==> config.mk <==
export PLATFORM = ihp-sg13g2
export DESIGN_NAME = neuron_update_sequencer
export DESIGN_NICKNAME = d
export VERILOG_FILES = /design/src/rtl/neuron_update_sequencer.sv
export SDC_FILE = /design/constraint.sdc
export NUM_CORES = 1
export LEC_CHECK = 0
export BUFFER_PORTS_ARGS = -buffer_cell sg13g2_buf_2
export CAP_MARGIN = 0
export CORE_ASPECT_RATIO = 1.1
export CORE_UTILIZATION = 47
export CTS_BUF_LIST = sg13g2_buf_4 sg13g2_buf_8
export CTS_CLUSTER_DIAMETER = 100
export DETAILED_ROUTE_END_ITERATION = 8
export GPL_ROUTABILITY_DRIVEN = 0
export PLACE_DENSITY_LB_ADDON = 0.3
export SLEW_MARGIN = 20
export SYNTH_ARGS = -nofsm -noshare
export SYNTH_HDL_FRONTEND = slang
export SYNTH_SLANG_ARGS = --single-unit
==> constraint.sdc <==
create_clock -name update_clk -period 3.2 [get_ports update_clk]
set_input_delay 0.48 -clock update_clk [delete_from_list [all_inputs] [get_ports update_clk]]
set_output_delay 0.48 -clock update_clk [all_outputs]
set_load 0.1 [all_outputs]
==> src/rtl/neuron_update_sequencer.sv <==
// ---------------------------------------------------------------------------
// neuron_update_sequencer
//
// Drives one neuron update per step of a Hopfield-style history network.
// For every step it walks the stored weight vector against the live
// neuron history, one term per clock. It then decides the new neuron state
// from the sign of the sum. Finally it pushes that state into an external
// history shift register.
//
// Ports
//   update_clk   : clock, all state changes on the rising edge
//   rst          : asynchronous, active-high reset (clears weights too)
//   start        : begin a run; only looked at while idle
//   num_steps    : number of neuron updates in the run, latched with start
//   w_we         : weight write enable, honoured only while idle
//   w_addr       : weight index, writes at or beyond N_NEURON are dropped
//   w_data       : signed weight value
//   xalt_packed  : neuron history, state i in bits [2i+1:2i]
//   xin          : new neuron state for the history shift register
//   shift_en     : one-cycle strobe advancing the history by one
//   busy         : high whenever the sequencer is not idle
//   done         : one-cycle pulse at the end of a run
//   step_count   : shift_en pulses issued in the current or last run
//   sum_out      : most recent completed weighted sum
// ---------------------------------------------------------------------------
module neuron_update_sequencer #(
  parameter int N_NEURON = 20,
  parameter int W_WIDTH  = 4
) (
  input  logic                       update_clk,
  input  logic                       rst,
  input  logic                       start,
  input  logic [7:0]                 num_steps,
  input  logic                       w_we,
  input  logic [4:0]                 w_addr,
  input  logic signed [W_WIDTH-1:0]  w_data,
  input  logic [2*N_NEURON-1:0]      xalt_packed,
  output logic [1:0]                 xin,
  output logic                       shift_en,
  output logic                       busy,
  output logic                       done,
  output logic [7:0]                 step_count,
  output logic signed [9:0]          sum_out
);

  // The accumulator is 10 bits wide. With 4-bit weights and states down to
  // -2, the worst-case sums of -280 and +320 still fit.
  localparam int ACC_W = 10;
  localparam int K_W   = (N_NEURON > 1) ? $clog2(N_NEURON) : 1;
  localparam logic [K_W-1:0] K_LAST = K_W'(N_NEURON - 1);

  typedef enum logic [1:0] {
    IDLE,
    ACCUM,
    DECIDE,
    DONE
  } state_t;

  state_t state;
  state_t state_nxt;

  logic signed [W_WIDTH-1:0] weights [N_NEURON];

  logic [K_W-1:0]          k;
  logic signed [ACC_W-1:0] acc;
  logic signed [ACC_W-1:0] term;
  logic signed [ACC_W-1:0] w_ext;
  logic signed [W_WIDTH-1:0] w_cur;
  logic [1:0]              x_cur;
  logic [7:0]              steps_lat;
  logic [1:0]              xin_q;
  logic signed [ACC_W-1:0] sum_q;
  logic [1:0]              decide_xin;
  logic                    last_term;
  logic                    more_steps;
  logic                    w_addr_ok;

  // Current term operands. The history is read live, so a shift issued in
  // DECIDE is already visible on the first term of the next ACCUM pass.
  assign w_cur     = weights[k];
  assign x_cur     = xalt_packed[2*k +: 2];
  assign w_ext     = {{(ACC_W-W_WIDTH){w_cur[W_WIDTH-1]}}, w_cur};
  assign last_term = (k == K_LAST);
  assign w_addr_ok = (32'(w_addr) < N_NEURON);

  // Compare in 9 bits so that step_count = 255 cannot wrap the test.
  assign more_steps = (({1'b0, step_count} + 9'd1) < {1'b0, steps_lat});

  // A non-negative sum fires the neuron (+1), a negative sum gives -1.
  assign decide_xin = acc[ACC_W-1] ? 2'b11 : 2'b01;

  // Each history state is a 2-bit signed value, so the product reduces to
  // pass, negate, negate-and-double, or zero. No multiplier is needed.
  always_comb begin
    term = '0;
    case (x_cur)
      2'b01:   term = w_ext;
      2'b11:   term = -w_ext;
      2'b10:   term = -(w_ext <<< 1);
      default: term = '0;
    endcase
  end

  // State register.
  always_ff @(posedge update_clk or posedge rst) begin
    if (rst) begin
      state <= IDLE;
    end else begin
      state <= state_nxt;
    end
  end

  // Next-state logic. A zero-length run goes straight to DONE, so the
  // caller still gets its done pulse.
  always_comb begin
    state_nxt = state;
    case (state)
      IDLE: begin
        if (start) begin
          state_nxt = (num_steps == 8'd0) ? DONE : ACCUM;
        end
      end
      ACCUM: begin
        if (last_term) begin
          state_nxt = DECIDE;
        end
      end
      DECIDE: begin
        state_nxt = more_steps ? ACCUM : DONE;
      end
      DONE: begin
        state_nxt = IDLE;
      end
      default: begin
        state_nxt = IDLE;
      end
    endcase
  end

  // Output logic. In DECIDE, xin and sum_out show the fresh decision
  // directly. Otherwise they hold the last registered decision.
  always_comb begin
    busy     = (state != IDLE);
    shift_en = (state == DECIDE);
    done     = (state == DONE);
    xin      = xin_q;
    sum_out  = sum_q;
    if (state == DECIDE) begin
      xin     = decide_xin;
      sum_out = acc;
    end
  end

  // Datapath. The accumulator and term index are cleared on every entry
  // to ACCUM, both from IDLE and from DECIDE.
  always_ff @(posedge update_clk or posedge rst) begin
    if (rst) begin
      k          <= '0;
      acc        <= '0;
      steps_lat  <= '0;
      step_count <= '0;
      xin_q      <= 2'b01;
      sum_q      <= '0;
    end else begin
      case (state)
        IDLE: begin
          if (start) begin
            steps_lat  <= num_steps;
            step_count <= '0;
            acc        <= '0;
            k          <= '0;
          end
        end
        ACCUM: begin
          acc <= acc + term;
          if (!last_term) begin
            k <= k + 1'b1;
          end
        end
        DECIDE: begin
          xin_q      <= decide_xin;
          sum_q      <= acc;
          step_count <= step_count + 8'd1;
          acc        <= '0;
          k          <= '0;
        end
        default: begin
        end
      endcase
    end
  end

  // Weight store. Writes are accepted only while idle, so a run always
  // uses one consistent weight set.
  always_ff @(posedge update_clk or posedge rst) begin
    if (rst) begin
      for (int i = 0; i < N_NEURON; i++) begin
        weights[i] <= '0;
      end
    end else if (w_we && (state == IDLE) && w_addr_ok) begin
      weights[w_addr] <= w_data;
    end
  end

endmodule

# Word-level counts from Yosys, hierarchy flattened
# Cells that the tools add are included.
# W data, S select, Z words.
[totals]
regBits = 125
inputBits = 61
out_inout_bits = 23
elab_cells = 86
[classes]
n_addsub = 6
n_lt_le_gt_ge = 5
n_eq_ne = 10
n_shift = 1
mux = 22
bitwise = 2
reduce_logical = 13
[op_table]
columns = ["op", "count"]
rows = [
  ["$bwmux W80", 1],
  ["$pmux W10 S3", 2],
  ["$shiftx A40 B7 Y2", 1],
  ["$bmux W4 S5", 1],
  ["$demux W4 S5", 1],
  ["$mux W10", 2],
  ["$pmux W8 S2", 1],
  ["$pmux W5 S3", 1],
  ["$ge A6 B6 Y1 const B", 2],
  ["$mux W2", 6],
  ["$mux W4", 3],
  ["$not A5 Y6", 2],
  ["$add A10 B10 Y10", 1],
  ["$mux W5", 2],
  ["$neg A4 Y10", 1],
  ["$neg A5 Y10", 1],
  ["$add A8 B1 Y9 const B", 1],
  ["$lt A9 B8 Y1", 1],
  ["$add A8 B1 Y8 const B", 1],
  ["$eq A2 B2 Y1 const B", 4],
  ["$logic_not A8 Y1", 1],
  ["$mux W8", 1],
  ["$pmux W2 S4", 1],
  ["$reduce_and A2 Y1", 4],
  ["11 further kinds", 17],
]

# Longest topological paths before layout
# Gate-level depths: netlist (run 1).
[depth]
ltp_word = 8
mapped_depth = 14

# Worst setup path after synthesis (run 1)
# OpenSTA, ideal clock, no wires.
[synth_timing]
path_kind = "input to register"
from = "input xalt_packed[12]"
to = "register acc[5]"
arrival_time_ps = 2221
required_time_ps = 3078
slack_ps = 857
stages = 12
n_path_buf = 1
cell_sequence = "mux2_1 mux4_1 a221oi_1 buf_2 inv_4 a221oi_1 a21oi_2 a221oi_1 o21ai_1 a21oi_1 mux2_1 nand2b_1"
[synth_between]
elab_chain_len = 5
[synth_rtl]
columns = ["item", "line_no", "text"]
rows = [
  ["start, declared", "37", "input logic [2*N_NEURON-1:0] xalt_packed,"],
  ["$shiftx A40 B7 Y2 *", "81", "assign x_cur = xalt_packed[2*k +: 2];"],
  ["$eq A2 B2 Y1 or $eq A2 B1 Y1 (tied branches)", "96", "case (x_cur)"],
  ["$pmux W10 S3 *", "96", ""],
  ["$add A10 B10 Y10 *", "175", "acc <= acc + term;"],
  ["$pmux W10 S3 *", "165", "case (state)"],
  ["end signal, assigned", "175", ""],
  ["end, declared", "65", "logic signed [ACC_W-1:0] acc;"],
]
# Mark *: on every way between the ends. The rest lies on a longest branch, timed or not.
# A chain may end at the register's enable or synchronous reset.

# Final worst setup path (run 1)
[layout_timing]
from = "register k[0]"
to = "register acc[9]"
[layout_between]
elab_chain_len = 8
[layout_rtl]
columns = ["item", "line_no", "text"]
rows = [
  ["start, declared", "64", "logic [K_W-1:0] k;"],
  ["start signal, assigned", "177", "k <= k + 1'b1;"],
  ["$not A5 Y6 (not written as such)", "80", "assign w_cur = weights[k];"],
  ["$bmux W4 S5", "80", ""],
  ["$mux W4 (not written as such) (2 in a row)", "80", ""],
  ["$neg A5 Y10 or $neg A4 Y10 (tied branches)", "99, 98", ""],
  ["$pmux W10 S3 *", "96", ""],
  ["$add A10 B10 Y10 *", "175", ""],
  ["$pmux W10 S3 *", "165", ""],
]
# Mark *: on every way between the ends. The rest lies on a longest branch, timed or not. The select of a mux whose other input is x is not followed.

==> metrics.txt, run 1 <==
# Max-Cap Violations=0; DRC=0; placed cell area=13400 sq um; post-synthesis compound-gate area fraction=8.352%; failing checks=fanout limit; IO Port Bufs=83; Final Max Slew Viols=0; Worst Path Buf+Inv=2; Pre-antenna DRT Iters=4; fmax=0.3433 GHz; routed length on Metal4=1435 um; worst hold path type=reg -> reg; CP max FO=8; slew margin rel.=81.32%; storage element area=6124 sq um; antenna-violating nets left=0; initial antenna violation count=0; # Post-CTS Setup Buffers=0; Post-Synthesis Net Count=701; first-pass GRT wire length=38260 um; area of the die=39770 sq um; wire per inst=31.25 um; layout cell share with drive strength beyond 1=17.64%; DR WL Metal3=10060 um; switching part of the total=25.70%; pins over their fanout limit=1; Clock Latency Late Sink=0.30 ns; Slowest-stage cell, CP=a221oi_1; CP arrival=3.07 ns; status=complete, but fails checks; Worst Path Required=3.36 ns; Post-CTS Resized=0; Peak VDD IR=4.790 mV; Avg Vias per Cell=6.925; Mean Syn Cell Area=19.85 sq um; CP cell instances=buf_2 -> buf_1 -> mux4_1 -> mux2_1 -> a221oi_1 -> nor2_1 -> nor4_1 -> nor3_1 -> a221oi_1 -> o21ai_1 -> a21oi_2 -> a21o_1 -> nand4_1; Design Area, Final=14570 sq um; Cell Count, Final, Fillers Out=788; vias in the first global route=5578; Vias=5457; post-synthesis xor/xnor area fraction=0.5714%; largest family of logic cells by synthesized area=multiplexers; initial core utilization=47.72%; Setup violations, final=0; sequential power share=44.5%; Crit Path Category=reg -> reg; DP Cell Count=736; most frequent cells in the layout=mux2_1 (129), dfrbpq_1 (125), buf_2 (85); crit-path most repeated cell=a221oi_1; Mapped Cells=640; Clk pwr share=27.4%; TAP cells=0; Routed Wire Length=24630 um; Fin. Hold Viols=0; Remaining Overflow, GRT=0; pwr dens=410.4 nW/um^2; cell family with most CP delay=compound AO/OA/AOI/OAI gates; H-tree lvl count=5; IO Count=84; Nets=848; commonest non-fill, non-tap cell in the layout=mux2_1; Hold Buf Count CTS=0; Netlist cell types=35; synthesized area=12700 sq um; switching pwr=1.537 mW; final setup TNS=0 ns; largest net degree at the start of global routing=17; post-route worst setup slack=0.2875 ns; CTS tree=built; Clock transition at path regs=0.02 ns; Tcrit/Tclk final=91.02%; area occupied by multi-input gates=5859 sq um; clk_skew=0.003849 ns; clock tree buffer depth=3; Area growth syn-to-layout=14.68%; combinational power share=28.1%; internal power=4.441 mW; minimum clock period=2.913 ns; Simple-Gate Fraction of Synth Area=12.17%; Die Span Y=207.4 um; hold_ws=0.2662 ns; drt first-iter violations=364; dpl hpwl=19160 um; Metal2 wire length=13130 um; register bit total from synthesis=125; Slew @ Worst Pin=0.4685 ns; Tot Pwr=5.979 mW; GRT Util Overall=8.432%; Seq/Total Area, Yosys=48.21%; # fillers=1391; Root Buffer=buf_8; pre-CTS setup slack=0.3607 ns; critical path endpoint category=flip-flop; area of the core=26620 sq um; CP Launch Type=flip-flop; mux cell area share after synthesis=25.03%; Antenna diodes=0; static leakage=855.1 nW; TritonCTS Buffers=49; crit-path max cell delay=0.40 ns; RSZ-0062 raised after global routing=false; FP Rows=45; CTS Sinks=125; Yosys warnings=1; post-layout util=54.73%; DIE WIDTH=191.7 um
-- registers in the layout (all words and copies together), names as in the netlist --
register and flops:
step_count 8, xin_q 2, sum_q 10, k 5, steps_lat 8, weights 80
state 2, acc 10
-- final cells by class --
class | instances | area share [%]
clock inverter | 3 | 0.1121
multi-input combinational | 430 | 40.22
inverter | 34 | 1.320
timing repair buffer | 147 | 8.382
sequential | 125 | 42.04
clock buffer | 49 | 7.934
-- power groups by stage --
stage               clock network (mW)  registers (mW)  logic [mW]
finish                            1.64            2.66        1.68
global route                      1.73            2.69        1.81
CTS                               1.65            2.66        1.68
detailed placement                   0            2.68        1.67
global placement                     0            2.67        1.63
floorplan                            0            2.63        1.46
-- layer usage --
layer	GRT usage [%]	part of all wire, %	vias to the layer above
Metal5	0	0	-
Metal2	22.12	53	2524
Metal3	12.14	41	201
Metal4	0.6296	5.8	0
Metal1	-	-	2732
-- final timing paths --
path	to	cells after the start	slack [ns]	start
setup / recovery	acc[9]	13	0.29	k[0]
hold / removal	xin_q[0]	1	0.27	xin_q[0]
setup reg to reg	acc[9]	13	0.29	k[0]
hold reg to reg	xin_q[0]	1	0.27	xin_q[0]
max in group asynchronous	weights[52]	6	1.77	rst
min in group asynchronous	acc[0]	2	0.55	rst
-- Yosys cell counts --
master | instances | area [sq um]
a21o_1 | 13 | 165.1
a21oi_1 | 24 | 217.7
a21oi_2 | 2 | 29.03
a221oi_1 | 10 | 145.2
a22oi_1 | 13 | 141.0
and2_1 | 9 | 81.65
and3_1 | 9 | 114.3
and4_1 | 3 | 43.55
buf_1 | 37 | 268.5
buf_16 | 2 | 90.72
buf_2 | 6 | 54.43
buf_4 | 3 | 43.55
buf_8 | 3 | 70.76
dfrbpq_1 | 125 | 6124
inv_1 | 32 | 174.2
inv_2 | 1 | 7.258
inv_4 | 1 | 10.89
mux2_1 | 129 | 2341
mux4_1 | 22 | 838.3
nand2_1 | 47 | 341.1
nand2b_1 | 14 | 127.0
nand3_1 | 12 | 108.9
nand3b_1 | 5 | 63.50
nand4_1 | 7 | 76.20
nor2_1 | 26 | 188.7
nor2_2 | 1 | 10.89
nor2b_1 | 4 | 36.29
nor3_1 | 20 | 181.4
nor4_1 | 8 | 87.09
o21ai_1 | 40 | 362.9
or2_1 | 2 | 18.14
or3_1 | 3 | 38.10
or4_1 | 2 | 29.03
xnor2_1 | 3 | 43.55
xor2_1 | 2 | 29.03
-- kinds of logic (layout without fill, tap and decap cells) --
kind of cell,after synthesis,count (layout)
simple gates,172,172
mux,151,151
flops,125,125
compound gates,102,102
buf+inv,85,233
xor+xnor,5,5
-- worst register-to-register path, stage by stage, from the launching register on --
cell      delay [ns]
dfrbpq_1        0.27
buf_2           0.20
buf_1           0.15
mux4_1          0.24
mux2_1          0.13
a221oi_1        0.40
nor2_1          0.10
nor4_1          0.22
nor3_1          0.12
a221oi_1        0.28
o21ai_1         0.24
a21oi_2         0.17
a21o_1          0.15
nand4_1         0.11
No activity file was read; power rests on OpenSTA's default activity.
==> inputs of run 2 (changes only) <==
--- a/config.mk
+++ b/config.mk
@@ -6,10 +6,10 @@
 export NUM_CORES = 1
 export LEC_CHECK = 0
 export BUFFER_PORTS_ARGS = -buffer_cell sg13g2_buf_2
-export CAP_MARGIN = 0
+export CAP_MARGIN = 20
 export CORE_ASPECT_RATIO = 1.1
 export CORE_UTILIZATION = 47
-export CTS_BUF_LIST = sg13g2_buf_4 sg13g2_buf_8
+export CTS_BUF_LIST = sg13g2_buf_4
 export CTS_CLUSTER_DIAMETER = 100
 export DETAILED_ROUTE_END_ITERATION = 8
 export GPL_ROUTABILITY_DRIVEN = 0
==> constraint.sdc (replaced) <==
create_clock -name update_clk -period 3.2 [get_ports update_clk]
set_input_delay 0.32 -clock update_clk [delete_from_list [all_inputs] [get_ports update_clk]]
set_output_delay 0.32 -clock update_clk [all_outputs]
set_load 0.1 [all_outputs]
==> metrics.txt, run 2 (synthesis results as in run 1) <==
most frequent cells in the layout=mux2_1 (129), dfrbpq_1 (125), buf_2 (87); TAP cells=0 (unchanged); Antenna diodes=0 (unchanged); CP cell instances=buf_1 -> buf_1 -> mux2_1 -> mux4_1 -> a221oi_1 -> nor2b_1 -> a221oi_1 -> a21oi_2 -> a221oi_1 -> o21ai_1 -> a21oi_2 -> a21o_1 -> nand4_1; Pre-antenna DRT Iters=4 (unchanged); Area growth syn-to-layout=11.16%; IO Count=84 (unchanged); failing checks=fanout limit; number of flip-flops under the largest register name=80 (unchanged); GRT Util Overall=8.197% (-0.23 points); layout cell share with drive strength beyond 1=17.92% (+0.28 points); commonest non-fill, non-tap cell in the layout=mux2_1; crit-path max cell delay=0.34 ns (-0.06 ns); FP Rows=45 (unchanged); Die Span Y=207.4 um (unchanged); reg2reg start=k[0]; switching part of the total=27.00% (+1.3 points); Slew @ Worst Pin=0.5188 ns (+0.05030 ns); slew margin rel.=79.31% (-2.0 points); area of the core=26620 sq um (unchanged); CP max FO=8 (unchanged); clk_skew=0.01635 ns (+0.01250 ns); pins over their fanout limit=1 (unchanged); Avg Vias per Cell=6.830 (-1.4%); status=complete, but fails checks; Clk pwr share=18.4% (-9.0 points); antenna-violating nets left=0 (unchanged); CP Launch Type=flip-flop; post-layout util=53.05% (-1.7 points); Crit. Startpoint=k[0]; CTS Sinks=125 (unchanged); minimum clock period=2.947 ns (+0.03403 ns); pwr dens=376.9 nW/um^2 (-8.2%); Clock transition at path regs=0.04 ns (+0.02 ns); wire per inst=30.86 um (-1.3%); CTS tree=built; Worst Path Required=3.45 ns (+0.09 ns); Tcrit/Tclk final=92.08% (+1.1 points); sequential power share=49.9% (+5.4 points); H-tree lvl count=5 (unchanged); Routed Wire Length=24290 um (-1.4%); internal power=3.884 mW (-13%); Remaining Overflow, GRT=0 (unchanged); Slowest-stage cell, CP=a221oi_1; Final Max Slew Viols=0 (unchanged); Crit Path Category=reg -> reg; Root Buffer=buf_4; IO Port Bufs=83 (unchanged); hold wc startpoint=num_steps[4]; hold_ws=0.1376 ns (-0.1286 ns); Top reg by flops=weights; fmax=0.3394 GHz (-1.2%); critical path endpoint category=flip-flop; DRC=0 (unchanged); static leakage=859.1 nW (+0.47%); TritonCTS Buffers=49 (unchanged); R2R Setup Slk=0.25 ns (-0.03 ns); worst hold path type=in -> reg; clock tree buffer depth=3 (unchanged); final setup TNS=0 ns (unchanged); # Max-Cap Violations=0 (unchanged); largest net degree at the start of global routing=17 (unchanged); Nets=847 (-0.12%); initial antenna violation count=0 (unchanged); Clock Latency Late Sink=0.40 ns (+0.10 ns); Fin. Hold Viols=0 (unchanged); area of the die=39770 sq um (unchanged); crit-path most repeated cell=a221oi_1; Post-CTS Resized=0 (unchanged); Top Registers=weights x80, acc x10, sum_q x10; Vias=5375 (-1.5%); Setup violations, final=0 (unchanged); drt first-iter violations=273 (-25%); combinational power share=31.7% (+3.6 points); DIE WIDTH=191.7 um (unchanged); CP arrival=3.20 ns (+0.13 ns); switching pwr=1.437 mW (-6.5%); vias in the first global route=5478 (-1.8%); Peak VDD IR=3.191 mV (-33%); Tot Pwr=5.322 mW (-11%); initial core utilization=47.72% (unchanged); dpl hpwl=18960 um (-1.0%); RSZ-0062 raised after global routing=false; first-pass GRT wire length=37380 um (-2.3%)
-- run 2: cell count changes in the layout (fill, tap and decap cells not counted), sizes merged --
cell,change
buf,-1
-- run 2: final timing paths --
check                                    end  cells past startpoint
worst max-delay path                  acc[9]                     13
worst min-delay path            steps_lat[4]                      2
worst max register to register        acc[9]                     13
worst min register to register      xin_q[0]                      1
max in group asynchronous        weights[28]                      6
min in group asynchronous             acc[1]                      2
-- run 2: repair_timing --
item | CTS | global route
hold buffers | 0 | 0
setup buffers | 0 | 3
setup endpoints to repair | 0 | 2
-- run 2: area by class of cell --
class                   count  area (sq um)
fillers                  1461         12500
flip-flops and latches    125          6124
multi-input cells         430          5859
repair buffers            146          1217
clock buffers              49         711.2
inverters                  34         192.3
clock inverters             3         16.33
-- run 2: per-stage QoR --
stage,setup slack [ns],area [sq um],cells
after floorplan,0.5332,12700,640
after global placement,0.3895,13370,732
after detailed placement,0.2044,13370,732
after CTS,0.2220,14100,784
after global routing,0.05294,14120,787
final,0.2534,14120,787
-- run 2: power groups by stage --
stage	Combinational, mW	Clock, mW	Sequential [mW]
global route	1.81	1.07	2.68
detailed placement	1.65	0	2.68
floorplan	1.46	0	2.63
global placement	1.61	0	2.67
finish	1.69	0.980	2.66
CTS	1.66	0.987	2.66
-- run 2: worst max-delay path: cells and delay by family, from the launching register on --
kind / cells / cell delay, ns
simple gates: 2 / 0.21
flops: 1 / 0.28
compound gates: 7 / 1.53
mux: 2 / 0.43
buf+inv: 2 / 0.37
-- run 2: per-layer routing --
layer   GRT usage (%)  routed length (um)
Metal5              0                   0
Metal4        0.04497                 741
Metal3          12.53               10300
Metal2          21.13               13250
==> inputs of run 3 (changes only) <==
--- a/config.mk
+++ b/config.mk
@@ -14,6 +14,7 @@
 export DETAILED_ROUTE_END_ITERATION = 8
 export GPL_ROUTABILITY_DRIVEN = 0
 export PLACE_DENSITY_LB_ADDON = 0.3
+export REMOVE_ABC_BUFFERS = 1
 export SLEW_MARGIN = 20
 export SYNTH_ARGS = -nofsm -noshare
 export SYNTH_HDL_FRONTEND = slang
==> metrics.txt, run 3 (synthesis results as in run 1) <==
DRC=0 (unchanged); static leakage=861.5 nW (+0.28%); R2R Setup Slk=0.28 ns (+0.03 ns); slew margin rel.=78.57% (-0.74 points); Fin. Hold Viols=0 (unchanged); # Post-CTS Setup Buffers=0 (unchanged); DIE WIDTH=191.7 um (unchanged); GRT busiest layer=Metal2; status=complete, but fails checks; Clock Latency Late Sink=0.39 ns (about the same); GRT Util Overall=8.089% (-0.11 points); CTS Sinks=125 (unchanged); Routed Wire Length=24130 um (-0.63%); Metal2 Use GR=20.97% (-0.16 points); drt first-iter violations=280 (+2.6%); Avg Vias per Cell=6.824 (about the same); grt Metal4 use=0.05622% (+0.011 points); critical path endpoint category=flip-flop; switching pwr=1.438 mW (+0.11%); Hold Path End=steps_lat[4]; Hold Buf Count CTS=0 (unchanged); Crit Path Category=reg -> reg; Remaining Overflow, GRT=0 (unchanged); RSZ-0062 raised after global routing=false; clk_skew=0.01151 ns (-0.004843 ns); CTS tree=built; fmax=0.3426 GHz (+0.94%); layout cell share with drive strength beyond 1=17.71% (-0.21 points); Peak VDD IR=2.634 mV (-17%); commonest non-fill, non-tap cell in the layout=mux2_1; most frequent cells in the layout=mux2_1 (129), dfrbpq_1 (125), buf_2 (85); area of the die=39770 sq um (unchanged); worst hold path type=in -> reg; Die Span Y=207.4 um (unchanged); Antenna diodes=0 (unchanged); pins over their fanout limit=1 (unchanged); Reg2Reg Capture Point=acc[5]; Pre-antenna DRT Iters=4 (unchanged); hold_ws=0.1404 ns (+0.002753 ns); initial core utilization=47.72% (unchanged); Clock transition at path regs=0.04 ns (about the same); TAP cells=0 (unchanged); Top reg by flops=weights; largest net degree at the start of global routing=17 (unchanged); routing usage on Metal3=12.26% (-0.27 points); Top Registers=weights x80, acc x10, sum_q x10; Nets=845 (-0.24%); Final Max Slew Viols=0 (unchanged); internal power=3.877 mW (-0.19%); Setup violations, final=0 (unchanged); FP Rows=45 (unchanged); IO Count=84 (unchanged); CP max FO=8 (unchanged); final setup TNS=0 ns (unchanged); Vias=5357 (-0.33%); Clk pwr share=18.5% (about the same); H-tree lvl count=5 (unchanged); hold wc startpoint=num_steps[4]; # Max-Cap Violations=0 (unchanged); clock tree buffer depth=3 (unchanged); vias in the first global route=5526 (+0.88%); dpl hpwl=18680 um (-1.5%); Area growth syn-to-layout=11.01%; antenna-violating nets left=0 (unchanged); failing checks=fanout limit; reg2reg start=k[0]; CP Launch Type=flip-flop; area of the core=26620 sq um (unchanged); R2R depth=12 (-1); number of flip-flops under the largest register name=80 (unchanged); Worst Path Required=3.47 ns (+0.02 ns); Slew @ Worst Pin=0.5372 ns (+0.01848 ns); Tcrit/Tclk final=91.22% (-0.86 points); WHS Path Cells=2 (unchanged); combinational power share=31.6% (about the same); wire per inst=30.74 um (-0.38%); first-pass GRT wire length=37190 um (-0.52%); initial antenna violation count=0 (unchanged); Post-CTS Resized=0 (unchanged); pwr dens=377.0 nW/um^2 (about the same); Root Buffer=buf_4; CP arrival=3.19 ns (about the same); sequential power share=49.9% (about the same); IO Port Bufs=83 (unchanged); TritonCTS Buffers=49 (unchanged); switching part of the total=27.05% (+0.059 points); minimum clock period=2.919 ns (-0.02745 ns)
==> run 3: cell types whose count changed in the layout (fill, tap and decap cells not counted) <==
cell   delta
buf_2     -2
==> run 3: critical path, stage by stage, from the launching register on <==
cell      delay [ns]
dfrbpq_1        0.26
buf_1           0.30
mux2_1          0.24
mux4_1          0.23
a221oi_1        0.37
nor2b_1         0.10
a221oi_1        0.22
a21oi_2         0.12
a221oi_1        0.30
o21ai_1         0.23
a21oi_1         0.16
mux2_1          0.19
nand2b_1        0.08
==> run 3: stage by stage <==
stage               cells  util, %  total power [mW]  area (sq um)  setup slack (ns)
finish                785    52.98             5.316         14100            0.2809
global route          785    52.98             5.554         14100           0.06759
CTS                   785    52.98             5.315         14100            0.2916
detailed placement    733    50.25             4.346         13370            0.3254
global placement      733    50.25             4.298         13370            0.4389
floorplan             589        -             4.004         12170           -0.1876
==> run 3: cell type report <==
cell class              count  area [sq um]
fillers                  1445         12520
flip-flops and latches    125          6124
multi-input cells         430          5859
repair buffers            144          1199
clock buffers              49         711.2
inverters                  34         192.3
clock inverters             3         16.33
==> run 3: power by group through the flow <==
stage / registers [mW] / logic (mW) / clock network [mW]
2_1_floorplan: 2.77 / 1.23 / 0
3_3_place_gp: 2.67 / 1.63 / 0
3_5_place_dp: 2.67 / 1.67 / 0
4_1_cts: 2.65 / 1.68 / 0.986
5_1_grt: 2.68 / 1.81 / 1.06
6_report: 2.65 / 1.68 / 0.985
==> run 3: worst max-delay path by stage <==
stage | slack (ns) | to | start
6_report | 0.28 | acc[5] | k[0]
5_1_grt | 0.07 | acc[4] | k[0]
4_1_cts | 0.29 | acc[5] | k[0]
3_5_place_dp | 0.33 | acc[5] | k[0]
3_3_place_gp | 0.44 | acc[5] | k[0]
2_1_floorplan | -0.19 | acc[5] | k[0]
==> run 3: per-layer routing <==
layer   wire (um)  part of all wire [%]
Metal3      10030                    42
Metal2      13220                    55
Metal4        862                   3.6
Metal5         23                 0.095
